--- src/rtl/ip1_blob_packer.sv ---
// Repacks the ip1 64-bit result stream into 512-bit blob words.
// Each word passes through a small output FIFO; optional per-lane ReLU; a partial eop word is zero-padded.

module ip1_blob_packer_lane #(
    parameter int DW   = 16,
    parameter int RELU = 0
) (
    input  logic [DW-1:0] i_v,
    output logic [DW-1:0] o_v
);
    assign o_v = (RELU != 0 && i_v[DW-1]) ? '0 : i_v;
endmodule

module ip1_blob_packer #(
    parameter int DW         = 16,
    parameter int DIN_W      = 64,
    parameter int DOUT_W     = 512,
    parameter int FIFO_DEPTH = 2,
    parameter int RELU       = 0
) (
    input  logic              clk,
    input  logic              rst,
    output logic              blob_din_rdy,
    input  logic              blob_din_en,
    input  logic              blob_din_eop,
    input  logic [DIN_W-1:0]  blob_din,
    input  logic              blob_dout_rdy,
    output logic              blob_dout_en,
    output logic              blob_dout_eop,
    output logic [DOUT_W-1:0] blob_dout,
    output logic              err_overflow
);
    localparam int LANES = DIN_W / DW;
    localparam int RATIO = DOUT_W / DIN_W;
    localparam int CW    = (RATIO > 1) ? $clog2(RATIO) : 1;
    localparam int PW    = (FIFO_DEPTH > 1) ? $clog2(FIFO_DEPTH) : 1;
    localparam int NW    = $clog2(FIFO_DEPTH + 1);
    localparam logic [CW-1:0] LAST = CW'(RATIO - 1);

    typedef struct packed {
        logic              eop;
        logic [DOUT_W-1:0] data;
    } ent_t;

    logic [CW-1:0]     r_cnt;
    logic [DOUT_W-1:0] r_pack;
    ent_t              r_mem [FIFO_DEPTH];
    logic [PW-1:0]     r_wptr;
    logic [PW-1:0]     r_rptr;
    logic [NW-1:0]     r_count;
    logic              r_err;

    logic [DIN_W-1:0]  w_beat;
    logic [DOUT_W-1:0] w_word;
    logic              w_acc;
    logic              w_push;
    logic              w_pop;
    ent_t              w_head;

    for (genvar l = 0; l < LANES; l++) begin : g_lane
        ip1_blob_packer_lane #(.DW(DW), .RELU(RELU)) u_lane (
            .i_v (blob_din[l*DW +: DW]),
            .o_v (w_beat[l*DW +: DW])
        );
    end

    // The pack register is cleared after every word, so slots above the
    // current beat are already zero when a partial word is pushed.
    for (genvar b = 0; b < RATIO; b++) begin : g_slot
        assign w_word[b*DIN_W +: DIN_W] = (r_cnt == CW'(b)) ? w_beat : r_pack[b*DIN_W +: DIN_W];
    end

    function automatic logic [PW-1:0] f_inc(input logic [PW-1:0] p);
        return (p == PW'(FIFO_DEPTH - 1)) ? '0 : p + PW'(1);
    endfunction

    assign blob_din_rdy  = (r_count < NW'(FIFO_DEPTH));
    assign w_acc         = blob_din_en & blob_din_rdy;
    assign w_push        = w_acc & (blob_din_eop | (r_cnt == LAST));
    assign blob_dout_en  = (r_count != '0) & blob_dout_rdy;
    assign w_pop         = blob_dout_en;
    assign w_head        = r_mem[r_rptr];
    assign blob_dout     = (r_count != '0) ? w_head.data : '0;
    assign blob_dout_eop = (r_count != '0) ? w_head.eop : 1'b0;
    assign err_overflow  = r_err;

    always_ff @(posedge clk) begin
        if (rst) begin
            r_cnt   <= '0;
            r_pack  <= '0;
            r_wptr  <= '0;
            r_rptr  <= '0;
            r_count <= '0;
            r_err   <= 1'b0;
        end else begin
            if (w_acc) begin
                if (w_push) begin
                    r_cnt  <= '0;
                    r_pack <= '0;
                end else begin
                    r_cnt  <= r_cnt + CW'(1);
                    r_pack <= w_word;
                end
            end
            if (w_push) r_wptr <= f_inc(r_wptr);
            if (w_pop)  r_rptr <= f_inc(r_rptr);
            case ({w_push, w_pop})
                2'b10:   r_count <= r_count + NW'(1);
                2'b01:   r_count <= r_count - NW'(1);
                default: r_count <= r_count;
            endcase
            if (blob_din_en && !blob_din_rdy) r_err <= 1'b1;
        end
    end

    always_ff @(posedge clk) begin
        if (w_push) r_mem[r_wptr] <= '{eop: blob_din_eop, data: w_word};
    end
endmodule

--- config.mk ---
export PLATFORM = ihp-sg13g2
export DESIGN_NAME = ip1_blob_packer
export DESIGN_NICKNAME = d
export VERILOG_FILES = /design/src/rtl/ip1_blob_packer.sv
export SDC_FILE = /design/constraint.sdc
export NUM_CORES = 2
export LEC_CHECK = 0
export BUFFER_PORTS_ARGS = -buffer_cell sg13g2_buf_2
export CORE_MARGIN = 20
export CORE_UTILIZATION = 35
export CTS_CLUSTER_DIAMETER = 150
export CTS_CLUSTER_SIZE = 5
export DETAILED_ROUTE_END_ITERATION = 6
export PLACE_DENSITY = 0.53
export SLEW_MARGIN = 20
export SYNTH_ARGS = -nofsm -noshare
export SYNTH_HDL_FRONTEND = slang
export SYNTH_HIERARCHICAL = 1
export SYNTH_SLANG_ARGS = --single-unit
--- constraint.sdc ---
create_clock -name clk -period 3.8 [get_ports clk]
set_input_delay 0.76 -clock clk [delete_from_list [all_inputs] [get_ports clk]]
set_output_delay 0.76 -clock clk [all_outputs]
set_load 0.02 [all_outputs]
--- ihp-sg13g2_excerpts/config.mk ---
# Some lines of ihp-sg13g2/config.mk
# The design's config.mk overrides what is set with ?=.
export DONT_USE_CELLS += \
sg13g2_lgcp_1 \
sg13g2_sighold \
sg13g2_slgcp_1 \
sg13g2_dfrbp_2
export CORE_MARGIN ?= 17.5
export PLACE_DENSITY ?= 0.65
export MIN_ROUTING_LAYER    ?= Metal2
export MAX_ROUTING_LAYER    ?= Metal5
--- ihp-sg13g2_excerpts/tech.lef ---
# Some lines of ihp-sg13g2/lef/sg13g2_tech.lef
LAYER Metal2
  TYPE ROUTING ;
  DIRECTION VERTICAL ;
  PITCH 0.48 ;
  WIDTH 0.20 ;
END Metal2
LAYER Metal3
  TYPE ROUTING ;
  DIRECTION HORIZONTAL ;
  PITCH 0.42 ;
  WIDTH 0.20 ;
END Metal3
LAYER Metal4
  TYPE ROUTING ;
  DIRECTION VERTICAL ;
  PITCH 0.48 ;
  WIDTH 0.20 ;
END Metal4
LAYER Metal5
  TYPE ROUTING ;
  DIRECTION HORIZONTAL ;
  PITCH 0.42 ;
  WIDTH 0.20 ;
END Metal5
# Some lines of ihp-sg13g2/lef/sg13g2_stdcell.lef
SITE CoreSite
  CLASS CORE ;
  SIZE 0.48 BY 3.78 ;
END CoreSite
--- ihp-sg13g2_excerpts/setRC.tcl ---
# Some lines of ihp-sg13g2/setRC.tcl
# Resistance in kohm and capacitance in pF, per um of wire. Final timing uses extracted values instead.
set_layer_rc -layer Metal2 -resistance 2.53519E-03 -capacitance 1.69121E-04
set_layer_rc -layer Metal3 -resistance 1.54329E-03 -capacitance 1.82832E-04
set_layer_rc -layer Metal4 -resistance 6.31424E-04 -capacitance 1.66454E-04
set_layer_rc -layer Metal5 -resistance 6.84051E-04 -capacitance 8.57431E-05
set_wire_rc -signal -resistance 2.07259E-03 -capacitance 1.73072E-04
set_wire_rc -clock -resistance 2.48603E-03 -capacitance 1.44812E-04
--- ihp-sg13g2_excerpts/cells.lib ---
/* Parts of the Liberty data used for synthesis and timing (excerpt, values as in the source).
   Cells: for some kinds of gate, the type with the most instances after synthesis. It also covers
   part of the worst setup path after synthesis. Some of that path's arcs have their delay table, in
   full. Other cells, attributes and tables are omitted. */
/* ihp-sg13g2/lib/sg13g2_stdcell_typ_1p20V_25C.lib */
library (sg13g2_stdcell_typ_1p20V_25C) {
  delay_model : table_lookup;
  capacitive_load_unit (1,pf);
  leakage_power_unit : "1pW";
  time_unit : "1ns";
  voltage_unit : "1V";
  nom_temperature : 25;
  nom_voltage : 1.2;
  operating_conditions (sg13g2_stdcell_typ_1p20V_25C) {
    process : 1;
    temperature : 25;
    voltage : 1.2;
  }
  lu_table_template (TIMING_DELAY_7x7ds1) {
    variable_1 : input_net_transition;
    variable_2 : total_output_net_capacitance;
  }
  cell (sg13g2_a21oi_1) {
    area : 9.072;
    cell_leakage_power : 114.477;
    pin (Y) {
      direction : "output";
      function : "!((A1*A2)+B1)";
    }
    pin (A1) {
      direction : "input";
      capacitance : 0.00301392;
      rise_capacitance : 0.00298592;
      fall_capacitance : 0.00304192;
    }
    pin (A2) {
      direction : "input";
      capacitance : 0.00304949;
      rise_capacitance : 0.00309582;
      fall_capacitance : 0.00300316;
    }
    pin (B1) {
      direction : "input";
      capacitance : 0.00287829;
      rise_capacitance : 0.0029488;
      fall_capacitance : 0.00280779;
    }
  }
  cell (sg13g2_dfrbpq_1) {
    area : 48.9888;
    cell_leakage_power : 510.516;
    pin (Q) {
      direction : "output";
      function : "IQ";
    }
    pin (CLK) {
      direction : "input";
      capacitance : 0.00276968;
      rise_capacitance : 0.00296935;
      fall_capacitance : 0.00253673;
    }
    pin (D) {
      direction : "input";
      capacitance : 0.00141962;
      rise_capacitance : 0.00140953;
      fall_capacitance : 0.00142972;
    }
    pin (RESET_B) {
      direction : "input";
      capacitance : 0.00508666;
      rise_capacitance : 0.00509659;
      fall_capacitance : 0.00507838;
    }
    ff (IQ,IQN) {
      clear : "RESET_B'";
      clocked_on : "CLK";
      next_state : "D";
    }
  }
  cell (sg13g2_mux2_1) {
    area : 18.144;
    cell_leakage_power : 246.339;
    pin (X) {
      direction : "output";
      function : "(!S*A0)+(S*A1)";
    }
    pin (A0) {
      direction : "input";
      capacitance : 0.00278055;
      rise_capacitance : 0.00282301;
      fall_capacitance : 0.00273808;
    }
    pin (A1) {
      direction : "input";
      capacitance : 0.00288461;
      rise_capacitance : 0.0029269;
      fall_capacitance : 0.00284232;
    }
    pin (S) {
      direction : "input";
      capacitance : 0.00505031;
      rise_capacitance : 0.00509659;
      fall_capacitance : 0.00500403;
    }
  }
  cell (sg13g2_nand2_1) {
    area : 7.2576;
    cell_leakage_power : 81.2456;
    pin (Y) {
      direction : "output";
      function : "!(A*B)";
    }
    pin (A) {
      direction : "input";
      capacitance : 0.00288593;
      rise_capacitance : 0.00292764;
      fall_capacitance : 0.00284422;
    }
    pin (B) {
      direction : "input";
      capacitance : 0.00297812;
      rise_capacitance : 0.00309603;
      fall_capacitance : 0.0028602;
    }
  }
  cell (sg13g2_nor2b_1) {
    area : 9.072;
    pin (Y) {
      direction : "output";
      function : "!(A+!B_N)";
      timing () {
        related_pin : "B_N";
        timing_sense : positive_unate;
        timing_type : combinational;
        cell_rise (TIMING_DELAY_7x7ds1) {
          index_1 ("0.0186, 0.0966, 0.174, 0.3294, 0.6408, 1.263, 2.5074");
          index_2 ("0.001, 0.0234, 0.039, 0.0648, 0.108, 0.18, 0.3");
          values ( \
            "0.0718906, 0.203199, 0.292994, 0.441362, 0.689935, 1.10338, 1.79305", \
            "0.105429, 0.236985, 0.327056, 0.475574, 0.724119, 1.13847, 1.82787", \
            "0.126989, 0.258726, 0.348764, 0.49739, 0.746092, 1.15988, 1.85035", \
            "0.15766, 0.290193, 0.380441, 0.529099, 0.777586, 1.19165, 1.88131", \
            "0.199678, 0.335331, 0.425212, 0.574097, 0.822785, 1.23694, 1.92687", \
            "0.257633, 0.399417, 0.489182, 0.638048, 0.887326, 1.3009, 1.99071", \
            "0.33249, 0.488753, 0.578974, 0.728364, 0.977157, 1.39116, 2.08124" \
          );
        }
      }
    }
    pin (A) {
      direction : "input";
      capacitance : 0.00292348;
      rise_capacitance : 0.00299738;
      fall_capacitance : 0.00284958;
    }
    pin (B_N) {
      direction : "input";
      capacitance : 0.00226593;
      rise_capacitance : 0.00229613;
      fall_capacitance : 0.00223574;
    }
  }
  cell (sg13g2_o21ai_1) {
    area : 9.072;
    cell_leakage_power : 126.64;
    pin (Y) {
      direction : "output";
      function : "!((A1+A2)*B1)";
    }
    pin (A1) {
      direction : "input";
      capacitance : 0.00337155;
      rise_capacitance : 0.00346418;
      fall_capacitance : 0.00327892;
    }
    pin (A2) {
      direction : "input";
      capacitance : 0.0033406;
      rise_capacitance : 0.00352754;
      fall_capacitance : 0.00315366;
    }
    pin (B1) {
      direction : "input";
      capacitance : 0.00320963;
      rise_capacitance : 0.00329962;
      fall_capacitance : 0.00311964;
    }
  }
}
[Cells and area after synthesis, for the excerpt's cell types]
Instances and area
  dfrbpq_1: count 1547, total area 75785.7 um^2
  mux2_1: count 1474, total area 26744.3 um^2
  nand2_1: count 1094, total area 7939.8 um^2
  a21oi_1: count 523, total area 4744.7 um^2
  o21ai_1: count 514, total area 4663.0 um^2
  nor2b_1: count 5, total area 45.4 um^2
  types not in the excerpt (29): count 1578, total area 17133.3 um^2
  total: count 6735, total area 137056.1 um^2

[Worst setup path after synthesis, arc by arc]
No wires, ideal clock.
Launch
  path kind: input to output
  arrival at the input port: 0.7600 ns
Arc by arc
  nor2b_1: pins B_N -> Y, transitions rise -> rise, input transition 0.0000 ns, load 0.0251 pF, cell delay 0.2050 ns
End of the path
  arrival time: 0.9650 ns
  data required time: 3.0400 ns
  setup slack: 2.0750 ns

==> results by group <==
Floorplanning
  – DIE AREA: 443,000 um^2
  – Core area: 388,000 um^2
  – Tapcells: 0
  – Die width: 666 um
  – FP Rows: 164
  – Die Height: 666 um
  – IO Pins: 585
  – Starting Density: 0.353

Synth
  – Netlist cell types: 35
  – Cells after Synth: 6,735
  – Post-synthesis register bit count: 1,547
  – Register area share after synthesis: 0.553
  – Post-Syn Area: 137,000 um^2
  – Synth Flop Type: dfrbpq_1
  – Synthesized area per cell: 20.3 um^2
  – Yosys warns: 7

Timing
  – RSZ-0062 raised after global routing: false
  – Final hold violation count: 0
  – Final Skew: 0.0119 ns
  – Period utilization: 0.824
  – Transition time of the tightest slew-check pin: 1.07 ns
  – PnR worst setup slack: 0.668 ns
  – Achievable Freq: 0.319 GHz
  – Pins over their fanout limit: 2
  – Setup TNS: 0 ns
  – Hold WS: 0.268 ns
  – Min Tclk post-route: 3.13 ns
  – Max_slew headroom: 0.574
  – Max-slew violations: 0
  – # setup viols final: 0

Global routing
  – Largest net degree at the start of global routing: 17
  – Grt total ovfl: 0
  – Initial antenna violation count: 5
  – Tot GR Track Use: 0.0919
  – First-pass GRT wire length: 463,000 um
  – Number of global-route vias before repair: 55,800

Pwr
  – Maximum vdd drop: 0.0120 V
  – PD cells: 278 nW/um^2
  – Static leakage: 14,800 nW

Drt
  – Routed WL: 326,000 um
  – Number of remaining DRC errors: 0
  – Vias: 51,600
  – Via/cell ratio: 5.49
  – Drt first pass iters: 4
  – DR WL/cell: 34.7 um
  – DRT iter0 DRCs: 2,129
  – Antenna-violating nets left: 0

Layout
  – Filler instances: 22,700
  – Final #Nets: 9,452
  – Final std cells w/o fill: 9,395
  – Design Area, Final: 168,000 um^2
  – Commonest cells after routing, fill and taps aside: dfrbpq_1, tiehi, mux2_1
  – Reg area: 75,800 um^2
  – Share of post-route cells with drive strength above 1: 0.114
  – Growth of design area from synthesis to finish: 22.7%
  – Multi-input logic area: 50,000 um^2

Critical path
  – Worst Setup Path Type: register to output port
  – Crit path to: blob_dout[92]
  – RR Startpoint: r_cnt[0]
  – CP Data Arrival Time: 2.37 ns
  – R2R setup slack: 1.35 ns
  – CP required: 3.04 ns
  – CP startpoint kind: register
  – Crit. End Element: output port
  – R2R Path End: r_mem[0][353]
  – Crit path max fanout: 8
  – Worst R2R Path Depth: 9

Clock network
  – Clock Path Buffers: 4
  – Htree depth: 6
  – Post-CTS Setup Inserts: 0
  – Post-CTS resize count: 0
  – CTS tree: built
  – Worst-Skew Late Latency: 0.47 ns
  – Total CTS buffers: 392
  – Clk sink count: 1,547
  – Clk Tree Root Cell: buf_16
  – Clock transition at the registers of the reported paths: 0.02 ns
  – Post-cts hold buffer count: 0

Status
  – Status: finished with violations
  – Failing checks: max-fanout violations

Placed design
  – RePlAce Congestion: 0.526
  – PortBufs: 584
  – HPWL after DPL: 255,000 um
  – Worst slack, placed: 0.776 ns
  – Dpl cell area: 150,000 um^2
  – DP Cell Count: 8,989

Run
  – Max-Cap Viols: 0

Min path
  – Tightest Hold Check Type: register to register
-- kinds of logic after synthesis --
group,synth area share
mux,0.195
xor+xnor,0.000530
buf+inv,0.0825
other cells,0.0000530
simple gates,0.0996
compound gates,0.0692
flops,0.553
-- per-stage QoR --
step | total power [mW] | utilization
detailed placement | 25.2 | 0.387
global placement | 25.2 | 0.387
global route | 47.8 | 0.434
floorplan | 24.8 | -
CTS | 46.9 | 0.434
finish | 46.7 | 0.434
-- worst min-delay path by stage --
stage | start | endpoint | slack, ns | depth (start not counted)
after global placement | r_pack[449] | r_pack[449] | 0.26 | 1
final | r_pack[504] | r_pack[504] | 0.27 | 1
after floorplan | r_pack[448] | r_pack[448] | 0.25 | 1
after CTS | r_pack[493] | r_pack[493] | 0.27 | 1
after global routing | r_pack[455] | r_pack[455] | 0.28 | 1
after detailed placement | r_pack[452] | r_pack[452] | 0.26 | 1
-- registers in the layout, indices dropped and copies added (netlist names), named ones only --
register,flops
err_overflow,1
r_mem,1026
r_rptr,1
r_pack,512
r_wptr,1
r_cnt,3
r_count,2
-- synth_stat cells (5+ instances only) --
cell         n  area [um^2]
buf_2      159         1440
buf_1      278         2020
nor2b_1      5         45.4
buf_4       76         1100
buf_16      55         2490
buf_8      120         2830
o21ai_1    514         4660
nor2_1      10         72.6
a21oi_1    523         4740
dfrbpq_1  1547        75800
mux2_1    1474        26700
inv_1      260         1420
nand2b_1   516         4680
nand2_1   1094         7940
and2_1      66          599
-- layout make-up --
cell class,count,area share
inverters,261,0.00846
tie cells,1547,0.0668
multi-input cells,4238,0.297
flip-flops and latches,1547,0.451
clock inverters,3,0.000119
diodes,1,0.0000324
clock buffers,402,0.108
repair buffers,1396,0.0686
-- critical path, stage by stage (launching register included) --
cell	delay, ns
dfrbpq_1	0.56
buf_8	0.23
buf_4	0.12
buf_1	0.21
buf_1	0.23
buf_1	0.20
nand2_1	0.08
a21oi_1	0.13
buf_2	0.14
-- where the power goes --
part	switching [mW]	total, mW	internal, mW
Clock	6.32	21.7	15.3
Combinational	1.16	1.99	0.823
Sequential	0.204	23.1	22.9
Total	7.69	46.7	39.0
-- per-layer routing --
metal	global-route usage	part of all wire	wire [um]
Metal5	0	0.000043	14
Metal4	0.000515	0.010	3320
Metal3	0.156	0.46	150000
Metal2	0.217	0.53	173000
Note: power is estimated with default switching activity, not from simulation.
